===== config.mk =====
export PLATFORM = asap7
export DESIGN_NAME = mem_access_unit
export DESIGN_NICKNAME = d
export VERILOG_FILES = /design/src/rtl/mem_access_unit.sv
export SDC_FILE = /design/constraint.sdc
export NUM_CORES = 1
export LEC_CHECK = 0
export BUFFER_PORTS_ARGS = -buffer_cell BUFx2_ASAP7_75t_R
export CAP_MARGIN = 5
export CORE_MARGIN = 1
export CORE_UTILIZATION = 40
export CORNER = BC
export DETAILED_ROUTE_END_ITERATION = 8
export GPL_ROUTABILITY_DRIVEN = 0
export MAX_ROUTING_LAYER = M5
export PLACE_DENSITY = 0.61
export SKIP_CTS_REPAIR_TIMING = 1
export SLEW_MARGIN = 5
export SYNTH_ARGS = -nofsm -noshare
export SYNTH_HDL_FRONTEND = slang
export SYNTH_SLANG_ARGS = --single-unit

===== constraint.sdc =====
# times in ps, capacitances in fF
create_clock -name clk -period 260 [get_ports clk]
set_input_delay 0 -clock clk [delete_from_list [all_inputs] [get_ports clk]]
set_output_delay 0 -clock clk [all_outputs]
set_load 0.5 [all_outputs]

===== src/rtl/mem_access_unit.sv =====
// Storage stage of the memory project: accepts one read/write command per handshake,
// spends LAT cycles in ACCESS, then reports completion with a one-cycle done pulse.
module mem_access_unit #(
  parameter int ADDR_W = 4,
  parameter int DATA_W = 8,
  parameter int DEPTH  = 12,
  parameter int LAT    = 2
) (
  input  logic              clk,
  input  logic              rst,
  input  logic              valid,
  input  logic              rw,
  input  logic [ADDR_W-1:0] addr,
  input  logic [DATA_W-1:0] wdata,
  output logic [DATA_W-1:0] rdata,
  output logic              done,
  output logic              busy,
  output logic              err
);

  localparam int CNT_W = (LAT > 1) ? $clog2(LAT) : 1;
  localparam logic [CNT_W-1:0] CNT_INIT = CNT_W'(LAT - 1);
  localparam logic [CNT_W-1:0] CNT_ONE  = CNT_W'(1);
  localparam logic [ADDR_W:0]  DEPTH_LIM = (ADDR_W + 1)'(DEPTH);

  localparam logic [1:0] S_IDLE   = 2'd0;
  localparam logic [1:0] S_ACCESS = 2'd1;
  localparam logic [1:0] S_DONE   = 2'd2;

  logic [1:0]        state;
  logic [CNT_W-1:0]  cnt;
  logic              lat_rw;
  logic [ADDR_W-1:0] lat_addr;
  logic [DATA_W-1:0] lat_wdata;
  logic [DATA_W-1:0] mem [0:DEPTH-1];
  logic              in_range;

  // Extra MSB keeps the compare exact even when DEPTH equals 2^ADDR_W
  assign in_range = ({1'b0, lat_addr} < DEPTH_LIM);

  always_ff @(posedge clk or posedge rst) begin
    if (rst) begin
      state     <= S_IDLE;
      cnt       <= '0;
      lat_rw    <= 1'b0;
      lat_addr  <= '0;
      lat_wdata <= '0;
      rdata     <= '0;
      done      <= 1'b0;
      busy      <= 1'b0;
      err       <= 1'b0;
      for (int i = 0; i < DEPTH; i++) begin
        mem[i] <= '0;
      end
    end else begin
      case (state)
        S_IDLE: begin
          if (valid) begin
            lat_rw    <= rw;
            lat_addr  <= addr;
            lat_wdata <= wdata;
            cnt       <= CNT_INIT;
            busy      <= 1'b1;
            state     <= S_ACCESS;
          end
        end
        S_ACCESS: begin
          if (cnt != '0) begin
            cnt <= cnt - CNT_ONE;
          end else begin
            done  <= 1'b1;
            state <= S_DONE;
            // Out-of-range commands leave both the array and rdata untouched
            if (in_range) begin
              err <= 1'b0;
              if (lat_rw) begin
                mem[lat_addr] <= lat_wdata;
              end else begin
                rdata <= mem[lat_addr];
              end
            end else begin
              err <= 1'b1;
            end
          end
        end
        S_DONE: begin
          done  <= 1'b0;
          err   <= 1'b0;
          busy  <= 1'b0;
          state <= S_IDLE;
        end
        default: begin
          state <= S_IDLE;
        end
      endcase
    end
  end

endmodule


# Word level (Yosys, flattened, before mapping)
# Cells that the tools add are included.
[op_classes]
addsub = 1
magnitude_cmp = 3
n_eq_ne = 4
n_mux = 18
n_bitwise = 3
reduce_logical = 12
[op_table]
columns = ["cell", "count"]
rows = [
  ["bitwise mux 96 bit", 1],
  ["binary-select mux 8 bit (select 4 bit)", 1],
  ["demux 8 bit (select 4 bit)", 1],
  ["2-to-1 mux 8 bit", 3],
  ["AND reduction 2 bit", 5],
  ["one-hot mux 1 bit (2 select lines)", 4],
  ["AND reduction 4 bit", 2],
  ["nonzero test 2 bit", 3],
  [">= comparator 5 bit, second input constant", 1],
  ["less-than comparator 5 x 1 -> 1 bit, second input constant", 1],
  ["2-to-1 mux 1 bit", 5],
  ["inverter 4 -> 5 bit", 1],
  ["less-than comparator 4 bit, second input constant", 1],
  ["2-to-1 mux 2 bit", 2],
  ["!= test 2 bit, second input constant", 2],
  ["one-hot mux 2 bit (2 select lines)", 1],
  ["equality test 2 x 1 -> 1 bit, second input constant", 1],
  ["equality test 2 bit, second input constant", 1],
  ["logical NOT 2 bit", 1],
  ["inverter 1 bit", 2],
  ["logical AND 1 bit", 1],
  ["subtractor 1 bit, second input constant", 1],
]
[word_totals]
register_bits = 123
inputBits = 16
output_inout_bits = 11
wordCells = 62

# Depth between registers and ports, before layout
# Gate-level depths: netlist of the first run.
[logic_depth]
depth_word = 6
mapped_depth = 8
mapped_depth_nobuf = 5

# Worst setup path before layout of the first run
# Ideal clock, no wire load.
[synth_timing]
path_kind = "reg2reg"
from = "register state[1]"
to = "register mem[48] in the netlist's numbering"
setup_time_ps = 14.7
arrival_ps = 185.7
t_required_ps = 245.3
setup_slack_ps = 59.6
stages_incl_launch_ff = 8
n_path_buf = 2
period_less_slack_ps = 200.4
cell_sequence = "DFFASRHQNx1 > NAND2x1 > OR5x1 > BUFx6f > OR3x1 > BUFx6f > NAND2x1 > OA21x2"
[synth_via]
elab_chain_len = 2
[synth_lines]
columns = ["item", "line", "source"]
rows = [
  ["from (decl)", "30", "logic [1:0] state;"],
  ["from (signal assigned)", "43", "state <= S_IDLE;"],
  ["from (signal assigned)", "64", "state <= S_ACCESS;"],
  ["from (signal assigned)", "72", "state <= S_DONE;"],
  ["equality test 2 x 1 -> 1 bit", "56", "case (state)"],
  ["AND reduction 4 bit (no line)", "n/a", ""],
  ["to (signal, indexed assignment)", "77", "mem[lat_addr] <= lat_wdata;"],
  ["to (decl)", "35", "logic [DATA_W-1:0] mem [0:DEPTH-1];"],
]
# No other way between the ends.
# A chain may end at the register's enable or synchronous reset.

# Worst setup path after layout of the first run
[layout_timing]
from = "register state[0]"
to = "register mem[14] in the netlist's numbering"
# The elaborated chain is that of the path after synthesis.

==> impl_results.md, run 1 <==
- Reg2reg setup slack: 31 ps
- Sw Ratio: 38.1%
- Int Pwr: 2240 uW
- Ys async rst share: 100%
- Clk pwr share: 21.6%
- Final min period: ~230 ps
- Grt total ovfl: 0
- Vias: roughly 6600
- Slowest cell on crit path: DFFASRHQNx1
- Seq pwr share: between 40% and 50%
- Worst-Skew Late Latency: roughly 62 ps
- H-tree Lvls: 4
- Cell breakdown of the critical path: INVx2 > AND5x2 > AND3x1 > BUFx3 > OA21x2
- Synth cell types: 28
- Worst path required time: 306 ps
- Highest clock rate: 4.37 GHz
- Initial Util: 40.5%
- Mapped Cells: 623
- # DRC: 0
- Clock sink count: 123
- Lkg Pwr: 0.0546 uW
- CTS root buf: BUFx4
- Post-synthesis sequential area ratio: 50.2%
- Row count: 56
- Share of cells above drive strength 1: 36.4%
- # setup viols final: 0
- Final setup TNS: 0 ps
- Area Growth Syn to Fin: 20.1%
- Die W: 17.2 um
- Register bit count reported by yosys: 123
- Startpoint types: register
- RSZ-0062 raised after global routing: false
- Worst path max stage delay: 59 ps
- Final HPWL DP: 1.40 mm
- Actual slew at the worst max-slew pin: between 150 and 200 ps
- Max_slew headroom: 46.9%
- Worst r2r src: state[0]
- DP Cell Count: 857
- Average wire per standard cell: 2.17 um
- Core ar.: approximately 230 um^2
- Clock Skew: 4.57 ps
- Logic pwr share: 38.2%
- Data arrival, critical path: roughly 280 ps
- Number of global-route vias before repair: 5580
- Final hold vios: 0
- Syn. warnings: 1
- Ys flop type: DFFASRHQNx1
- Syn Std Cell Area: between 90 and 100 um^2
- Ant. Diodes: 0
- Pre-CTS WS: 39.1 ps
- Power Density: 32400 nW/um^2
- Fin worst setup slack: 30.9 ps
- First-pass GRT wire length: 3.09 mm
- Worst VDD drop: 0.00906 V
- Io pins: 27
- TritonRoute pass-1 iters: 4
- Switching pwr: 1380 uW
- Port bufs: 26
- Final Non-Filler Cells: 962
- Post-DRT Antenna Nets: 0
- Outcome: finished, final reports clean
- Initial DRC Count: 201
- Max Buffers Root-to-Sink: 2
- Critical path buffer and inverter count: 2
- Clk slew on worst S/H paths: 12 ps
- CP endpoint kind: register
- Crit. Startpoint: state[0]
- Syn_area_per_cell: 0.149 um^2
- Final worst-path cycle share: 88.1%
- Crit Path Max Fanout: 18
- Cell family with most CP delay: simple AND/OR/NAND/NOR gates
- Largest net degree at the start of global routing: between 60 and 70
- Reg2reg path depth: 5
- CTS tree: built
- Die Ht: between 15 and 20 um
- Worst R2R End: mem[14]
- Final nets: 853
- Via density per instance: 6.91
- Gr usage total: 10.9%
- Critical Path End: mem[14]
- CP Depth: 5
- Final wirelength: 2.09 mm
- Total CTS buffers: 17
- DIE AREA: 297 um^2
- Max Transition Viols Final: 0
- Max_cap viols: 0
- Hold WC Path Type: in -> async
- Crit Path Category: reg -> reg
[cells by family after synthesis]
logic type	synth area share, %
other	0.0471
AO/OA/AOI/OAI	22.2
AND/OR/NAND/NOR	19.9
buffers and inverters	7.68
flip-flops	50.2
[worst min-delay path by stage]
stage	from	end	depth (start not counted)
CTS	wdata[3]	lat_wdata[3]	2
detailed placement	rw	lat_rw	2
global route	addr[0]	lat_addr[0]	6
floorplan	addr[3]	lat_addr[3]	1
finish	rst	mem[58]	5
global placement	rw	lat_rw	2
[placed cells by master, fill, tap and decap left out, types with 2 or more instances in the layout]
master       count
DFFASRHQNx1    123
TIEHIx1        123
NAND2x1        114
BUFx2           99
OA21x2          74
INVx1           67
OA211x2         49
AOI21x1         44
AND3x1          28
AND2x2          27
BUFx10          16
BUFx3           13
OR4x1            9
OR3x1            8
AO221x1          8
AO21x1           7
INVx4            5
INVx3            5
NOR2x1           4
INVx5            4
BUFx6f           4
INVx2            3
AND5x2           3
NOR3x1           2
BUFx8            2
[sequential cells by signal, summed over array words and instances, names as in the netlist]
register and flops:
lat_addr 4, mem 96, cnt 1, lat_wdata 8, done 1, state 2, lat_rw 1, err 1
rdata 8, busy 1
[power groups by stage]
| stage | clock network [uW] | registers, uW | logic, uW |
|---|---|---|---|
| 3_3_place_gp | 0 | 1460 | 1290 |
| 2_1_floorplan | 0 | 1300 | 1240 |
| 3_5_place_dp | 0 | 1460 | 1300 |
| 5_1_grt | 808 | 1470 | 1440 |
| 4_1_cts | 785 | 1450 | 1300 |
| 6_report | 780 | 1460 | 1380 |
[per-stage QoR]
step,cell area [um^2],utilization [%],hold WS (ps),total power [uW]
after floorplan,98.2,-,4.88,2550
final,112,48.6,2.21,3620
after global routing,112,48.6,0.408,3720
after global placement,101,44.1,16.4,2750
after CTS,106,46.3,-50.9,3540
after detailed placement,101,44.1,16.4,2760
[cell type report]
cell class | count | area, um^2
fillers | 1159 | 118
well taps | 112 | 3.27
multi-input cells | 384 | 39.0
repair buffers | 116 | 8.94
inverters | 72 | 3.27
tie cells | 123 | 5.38
clock inverters | 12 | 1.05
flip-flops and latches | 123 | 46.6
clock buffers | 20 | 3.95
[synth_stat cells (2+ instances only)]
cell type | instances | area (um^2)
AND3x1 | 28 | 2.45
AOI21x1 | 44 | 5.13
NOR2x1 | 4 | 0.350
NOR3x1 | 2 | 0.321
AO221x1 | 8 | 1.17
BUFx2 | 27 | 1.97
OR4x1 | 9 | 0.919
INVx2 | 3 | 0.175
BUFx3 | 7 | 0.612
AO21x1 | 7 | 0.612
OA211x2 | 49 | 5.72
INVx1 | 68 | 2.97
OA21x2 | 74 | 7.55
AND5x2 | 3 | 0.875
BUFx6f | 9 | 1.31
OR3x1 | 8 | 0.700
AND2x2 | 27 | 2.36
DFFASRHQNx1 | 123 | 46.6
NAND2x1 | 114 | 9.97
[layer usage]
metal	up-vias	track usage [%]	routed length, um
M7	-	-	0
M2	3828	21.6	852
M5	0	1.93	32
M4	27	2.29	187
M3	401	15.5	1020
M6	0	-	0
M1	2393	-	-
[tightest hold or removal path, cell delays in order]
cell and delay [ps]:
BUFx2 10, BUFx2 12, BUFx2 12, BUFx2 13
INVx3 32
No activity file was read; power rests on OpenSTA's default activity.
==> inputs of run 2 (changes only) <==
- CORE_UTILIZATION: 40 -> 50
- PLACE_DENSITY: 0.61 -> 0.72
- SLEW_MARGIN: 5 -> 20
==> impl_results.md, run 2 (same netlist as run 1, synthesis figures left out) <==
- Outcome: finished, final reports clean
- H-tree Lvls: 4 (unchanged)
- M3 track demand over resource: 19.3% (+3.7 points)
- Power Density: 32200 nW/um^2 (-0.65%)
- Grt M4 use: 2.62% (+0.34 points)
- Final nets: 859 (+0.70%)
- Max Transition Viols Final: 0 (unchanged)
- CP endpoint kind: register
- Logic pwr share: 38.5% (+0.3 points)
- Most frequent cells in the layout: DFFASRHQNx1, TIEHIx1, NAND2x1
- Row count: 50 (-11%)
- Number of global-route vias before repair: 5605 (+0.45%)
- Final wirelength: 2.01 mm (-4.1%)
- Cell breakdown of the critical path: NAND2x1 > OR5x1 > OR3x1 > BUFx3 > AOI21x1
- Startpoint types: register
- Cell family with most CP delay: simple AND/OR/NAND/NOR gates
- Clock sink count: 123 (unchanged)
- Io pins: 27 (unchanged)
- Ant. Diodes: 0 (unchanged)
- Sw Ratio: 38.3% (+0.13 points)
- CTS root buf: BUFx4
- Final HPWL DP: 1.34 mm (-3.9%)
- Crit Path Category: reg -> reg
- Area Growth Syn to Fin: 20.4%
- Die W: 15.6 um (-9.3%)
- Die Ht: 15.6 um (-9.3%)
- Hold WC Path Type: in -> reg
- Crit. Startpoint: state[1]
- Worst-Skew Late Latency: 63 ps (about the same)
- Worst path max stage delay: 59 ps (about the same)
- Post-DRT Antenna Nets: 0 (unchanged)
- Slowest cell on crit path: DFFASRHQNx1
- Final hold vios: 0 (unchanged)
- Final worst-path cycle share: 86.7% (-1.4 points)
- Largest regs: mem (96), lat_wdata (8), rdata (8)
- M4 WL: 188 um (+0.53%)
- Actual slew at the worst max-slew pin: 123 ps (-46.6 ps)
- Total CTS buffers: 17 (unchanged)
- Max_slew headroom: 61.4% (+15 points)
- Clock Skew: 4.78 ps (+0.213 ps)
- M3 wire length: 1.04 mm (+1.7%)
- Largest net degree at the start of global routing: 63 (unchanged)
- PnR Total Power: 3600 uW (-0.41%)
- Share of cells above drive strength 1: 36.8% (+0.45 points)
- # setup viols final: 0 (unchanged)
- Max Buffers Root-to-Sink: 2 (unchanged)
- Final setup TNS: 0 ps (unchanged)
- Hold path start: valid
- Switching pwr: 1380 uW (about the same)
- Final min period: 226 ps (-3.57 ps)
- FILL cells: 898 (-23%)
- Highest clock rate: 4.43 GHz (+1.6%)
- Int Pwr: 2220 uW (-0.63%)
- # DRC: 0 (unchanged)
- Grt total ovfl: 0 (unchanged)
- M2 WL: 746 um (-12%)
- Clk pwr share: 21.4% (-0.2 points)
- Busiest grt layer: M2
- Seq pwr share: 40.1% (-0.2 points)
- Initial Util: 50.7% (+10 points)
- Clk slew on worst S/H paths: 12 ps (about the same)
- Initial DRC Count: 201 (unchanged)
- Core ar.: 183 um^2 (-20%)
- CTS tree: built
- DIE AREA: 244 um^2 (-18%)
- First-pass GRT wire length: 2.95 mm (-4.5%)
- TritonRoute pass-1 iters: 4 (unchanged)
- Lkg Pwr: 0.0549 uW (+0.61%)
- Max FFs per register: 96 (unchanged)
- Worst r2r src: state[1]
- RSZ-0062 raised after global routing: false
- Worst path required time: 306 ps (about the same)
- Data arrival, critical path: 272 ps (-4 ps)
- Vias: 6582 (-1.0%)
- Max_cap viols: 0 (unchanged)
- Gr usage total: 12.6% (+1.7 points)
- Critical path buffer and inverter count: 1 (-1)
- Post-layout util: 61.1% (+12 points)
- Port bufs: 26 (unchanged)
- Worst VDD drop: 0.00885 V (-2.3%)
- Average wire per standard cell: 2.10 um (-3.5%)
- Crit Path Max Fanout: 8 (-10)
- Top reg by flops: mem
- M2 Track Usage GR: 23.1% (+1.5 points)
- Via density per instance: 6.88 (-0.39%)
run 2: worst min-delay path: stages:
cell and delay, ps:
BUFx2 11, BUFx2 12, BUFx2 13, BUFx2 13, AND2x2 14, OA22x2 17
run 2: layout make-up:
cell class / count / area (um^2) / area share (%)
flip-flops and latches: 123 / 46.6 / 41.7
multi-input cells: 384 / 39.0 / 34.9
repair buffers: 122 / 9.43 / 8.44
tie cells: 123 / 5.38 / 4.81
clock buffers: 18 / 3.60 / 3.22
inverters: 72 / 3.25 / 2.91
well taps: 100 / 2.92 / 2.61
clock inverters: 14 / 1.53 / 1.37
run 2: through the flow:
| step | setup slack, ps | cell area, um^2 | hold slack, ps | instances |
|---|---|---|---|---|
| finish | 34.5 | 112 | 7.05 | 956 |
| global route | 30.9 | 112 | 4.11 | 956 |
| CTS | 38.9 | 106 | -50.6 | 881 |
| detailed placement | 42.4 | 101 | 16.5 | 849 |
| global placement | 46.1 | 101 | 16.4 | 849 |
| floorplan | 31.7 | 98.2 | 4.88 | 745 |
run 2: path summary, 6_finish.rpt:
check                      cells past startpoint  endpoint  slack [ps]
setup reg to reg                               5   mem[42]          34
hold / removal                                 6      busy           7
hold reg to reg                                1   mem[16]          40
min in group asynchronous                      7   mem[90]           8
setup / recovery                               5   mem[42]          34
max in group asynchronous                      7   mem[23]         210
run 2: power groups by stage:
stage	Sequential [uW]	Combinational [uW]	Clock [uW]
finish	1440	1390	770
global route	1460	1450	799
CTS	1440	1310	774
detailed placement	1460	1300	0
global placement	1450	1290	0
floorplan	1300	1240	0
run 2: routing by layer:
layer  vias up  share of wire (%)
M3         393                 52
M5           0                1.7
M4          28                9.4
M1        2405                  -
M6           0                  0
M7           -                  0
M2        3756                 37
==> inputs of run 3 (changes only) <==
- PLACE_DENSITY: 0.72 -> 0.74
- clock period: 260 -> 182 ps (I/O delays scaled with it)
==> impl_results.md, run 3 (same netlist as run 1, synthesis figures left out) <==
- Die Ht: 15.6 um (unchanged)
- Highest clock rate: 5.29 GHz (+19%)
- Data arrival, critical path: 236 ps (-36 ps)
- Worst VDD drop: 0.0144 V (+62%)
- Row count: 50 (unchanged)
- FILL cells: 833 (-7.2%)
- Top reg by flops: mem
- Logic pwr share: 45.2% (+6.7 points)
- Final min period: 189 ps (-36.4 ps)
- Area Growth Syn to Fin: 29.4%
- Int Pwr: 3460 uW (+56%)
- Max_cap viols: 0 (unchanged)
- RSZ-0062 raised after global routing: true
- Crit Path Max Fanout: 8 (unchanged)
- Crit Path Category: reg -> reg
- Power Density: 45700 nW/um^2 (+42%)
- Die W: 15.6 um (unchanged)
- Max FFs per register: 96 (unchanged)
- Vias: 7099 (+7.9%)
- Violated checks: setup timing
- Post-layout util: 65.6% (+4.5 points)
- Gr usage total: 13.3% (+0.73 points)
- Most frequent cells in the layout: DFFASRHQNx1, TIEHIx1, BUFx2
- Final instance area: 120 um^2 (+7.4%)
- Max Buffers Root-to-Sink: 2 (unchanged)
- Largest net degree at the start of global routing: 51 (-19%)
- Clk slew on worst S/H paths: 11 ps (about the same)
- Actual slew at the worst max-slew pin: 109 ps (-14.3 ps)
- TritonRoute pass-1 iters: 4 (unchanged)
- # setup viols final: 56 (+56)
- Final HPWL DP: 1.42 mm (+5.6%)
- Hold WC Path Type: in -> async
- Clock Skew: 4.03 ps (-0.745 ps)
- Grt total ovfl: 0 (unchanged)
- # DRC: 0 (unchanged)
- Final nets: 913 (+6.3%)
- Slowest cell on crit path: DFFASRHQNx1
- Cell breakdown of the critical path: AND2x4 > AND5x2 > AND3x4 > BUFx12f > NAND2x1 > OA21x2
- Lkg Pwr: 0.0648 uW (+18%)
- H-tree Lvls: 4 (unchanged)
- Final hold vios: 0 (unchanged)
- Via density per instance: 7.04 (+2.2%)
- Hold WS: 2.44 ps (-4.61 ps)
- Initial DRC Count: 210 (+4.5%)
- Fin worst setup slack: -7.15 ps (-41.6 ps)
- Reg area: 46.6 um^2 (unchanged)
- Core ar.: 183 um^2 (unchanged)
- Sw Ratio: 37.0% (-1.3 points)
- Post-DRT Antenna Nets: 0 (unchanged)
- Worst path required time: 228 ps (-78 ps)
- Final Non-Filler Cells: 1009 (+5.5%)
- CP endpoint kind: register
- Seq pwr share: 34.2% (-5.9 points)
- Ant. Diodes: 0 (unchanged)
- Final wirelength: 2.25 mm (+12%)
- Worst path max stage delay: 50 ps (-10 ps)
- Area of the multi-input gates: 41.0 um^2 (+5.2%)
- Max Transition Viols Final: 0 (unchanged)
- Share of cells above drive strength 1: 43.5% (+6.7 points)
- Number of global-route vias before repair: 5815 (+3.7%)
- DP Cell Count: 885 (+4.2%)
- Startpoint types: register
- CTS root buf: BUFx4
- Switching pwr: 2030 uW (+47%)
- Total CTS buffers: 17 (unchanged)
- Average wire per standard cell: 2.23 um (+6.1%)
- CTS tree: built
- Max_slew headroom: 65.9% (+4.5 points)
- Outcome: finished with violations
- DP Area: 105 um^2 (+3.7%)
- Io pins: 27 (unchanged)
- Initial Util: 50.7% (unchanged)
- Worst-Skew Late Latency: 62 ps (about the same)
- Final worst-path cycle share: 104% (+17 points)
- Largest regs: mem (96), lat_wdata (8), rdata (8)
- First-pass GRT wire length: 3.10 mm (+5.3%)
- Clk pwr share: 20.6% (-0.8 points)
- DIE AREA: 244 um^2 (unchanged)
- Clock sink count: 123 (unchanged)
- Port bufs: 26 (unchanged)
run 3: cell types whose count changed in the layout (fill, tap and decap cells not counted), sizes merged:
cell,delta
BUF,+60
INV,-8
AND5,+1
CKINVDC,-1
NOR2,+1
run 3: layout make-up:
type	instances	area share, %
repair buffers	174	13.1
flip-flops and latches	123	38.8
well taps	100	2.43
clock inverters	5	0.316
inverters	72	2.72
tie cells	123	4.48
multi-input cells	386	34.2
clock buffers	26	3.91
run 3: worst max-delay path: cells and delay by family (launching register included):
kind	cells	cell delay, ps
and+or+nand+nor	4	84
DFF	1	50
buffers and inverters	1	17
AOI/OAI and AO/OA	1	17
run 3: per-layer routing:
layer,GRT usage [%],up-vias,wire (um)
M7,-,-,0
M6,-,0,0
M5,2.24,0,50
M4,2.51,44,275
M3,20.7,508,1180
M2,24.6,4030,743
M1,-,2517,-
run 3: path summary, 6_finish.rpt:
check                      cells after the start      end  slack, ps  startpoint
setup / recovery                               6  mem[84]         -7         cnt
hold / removal                                 7  mem[12]          2         rst
setup reg to reg                               6  mem[84]         -7         cnt
hold reg to reg                                1   mem[1]         40      mem[1]
max in group asynchronous                      8     done        105         rst
min in group clk                               6     busy          6       valid
run 3: metrics by stage:
| step | total power (uW) | setup WS (ps) | TNS, ps |
|---|---|---|---|
| after floorplan | 3630 | -13.5 | -387 |
| after global placement | 4090 | -2.59 | -33.0 |
| after detailed placement | 4120 | -4.48 | -87.1 |
| after CTS | 5240 | -7.51 | -312 |
| after global routing | 5630 | -11.3 | -437 |
| final | 5490 | -7.15 | -197 |
run 3: power groups by stage:
stage                     combinational [uW]  sequential, uW  clock [uW]
after floorplan                         1780            1850           0
after global placement                  2200            1880           0
after detailed placement                2230            1890           0
after CTS                               2240            1870        1130
after global routing                    2560            1890        1170
final                                   2480            1880        1130
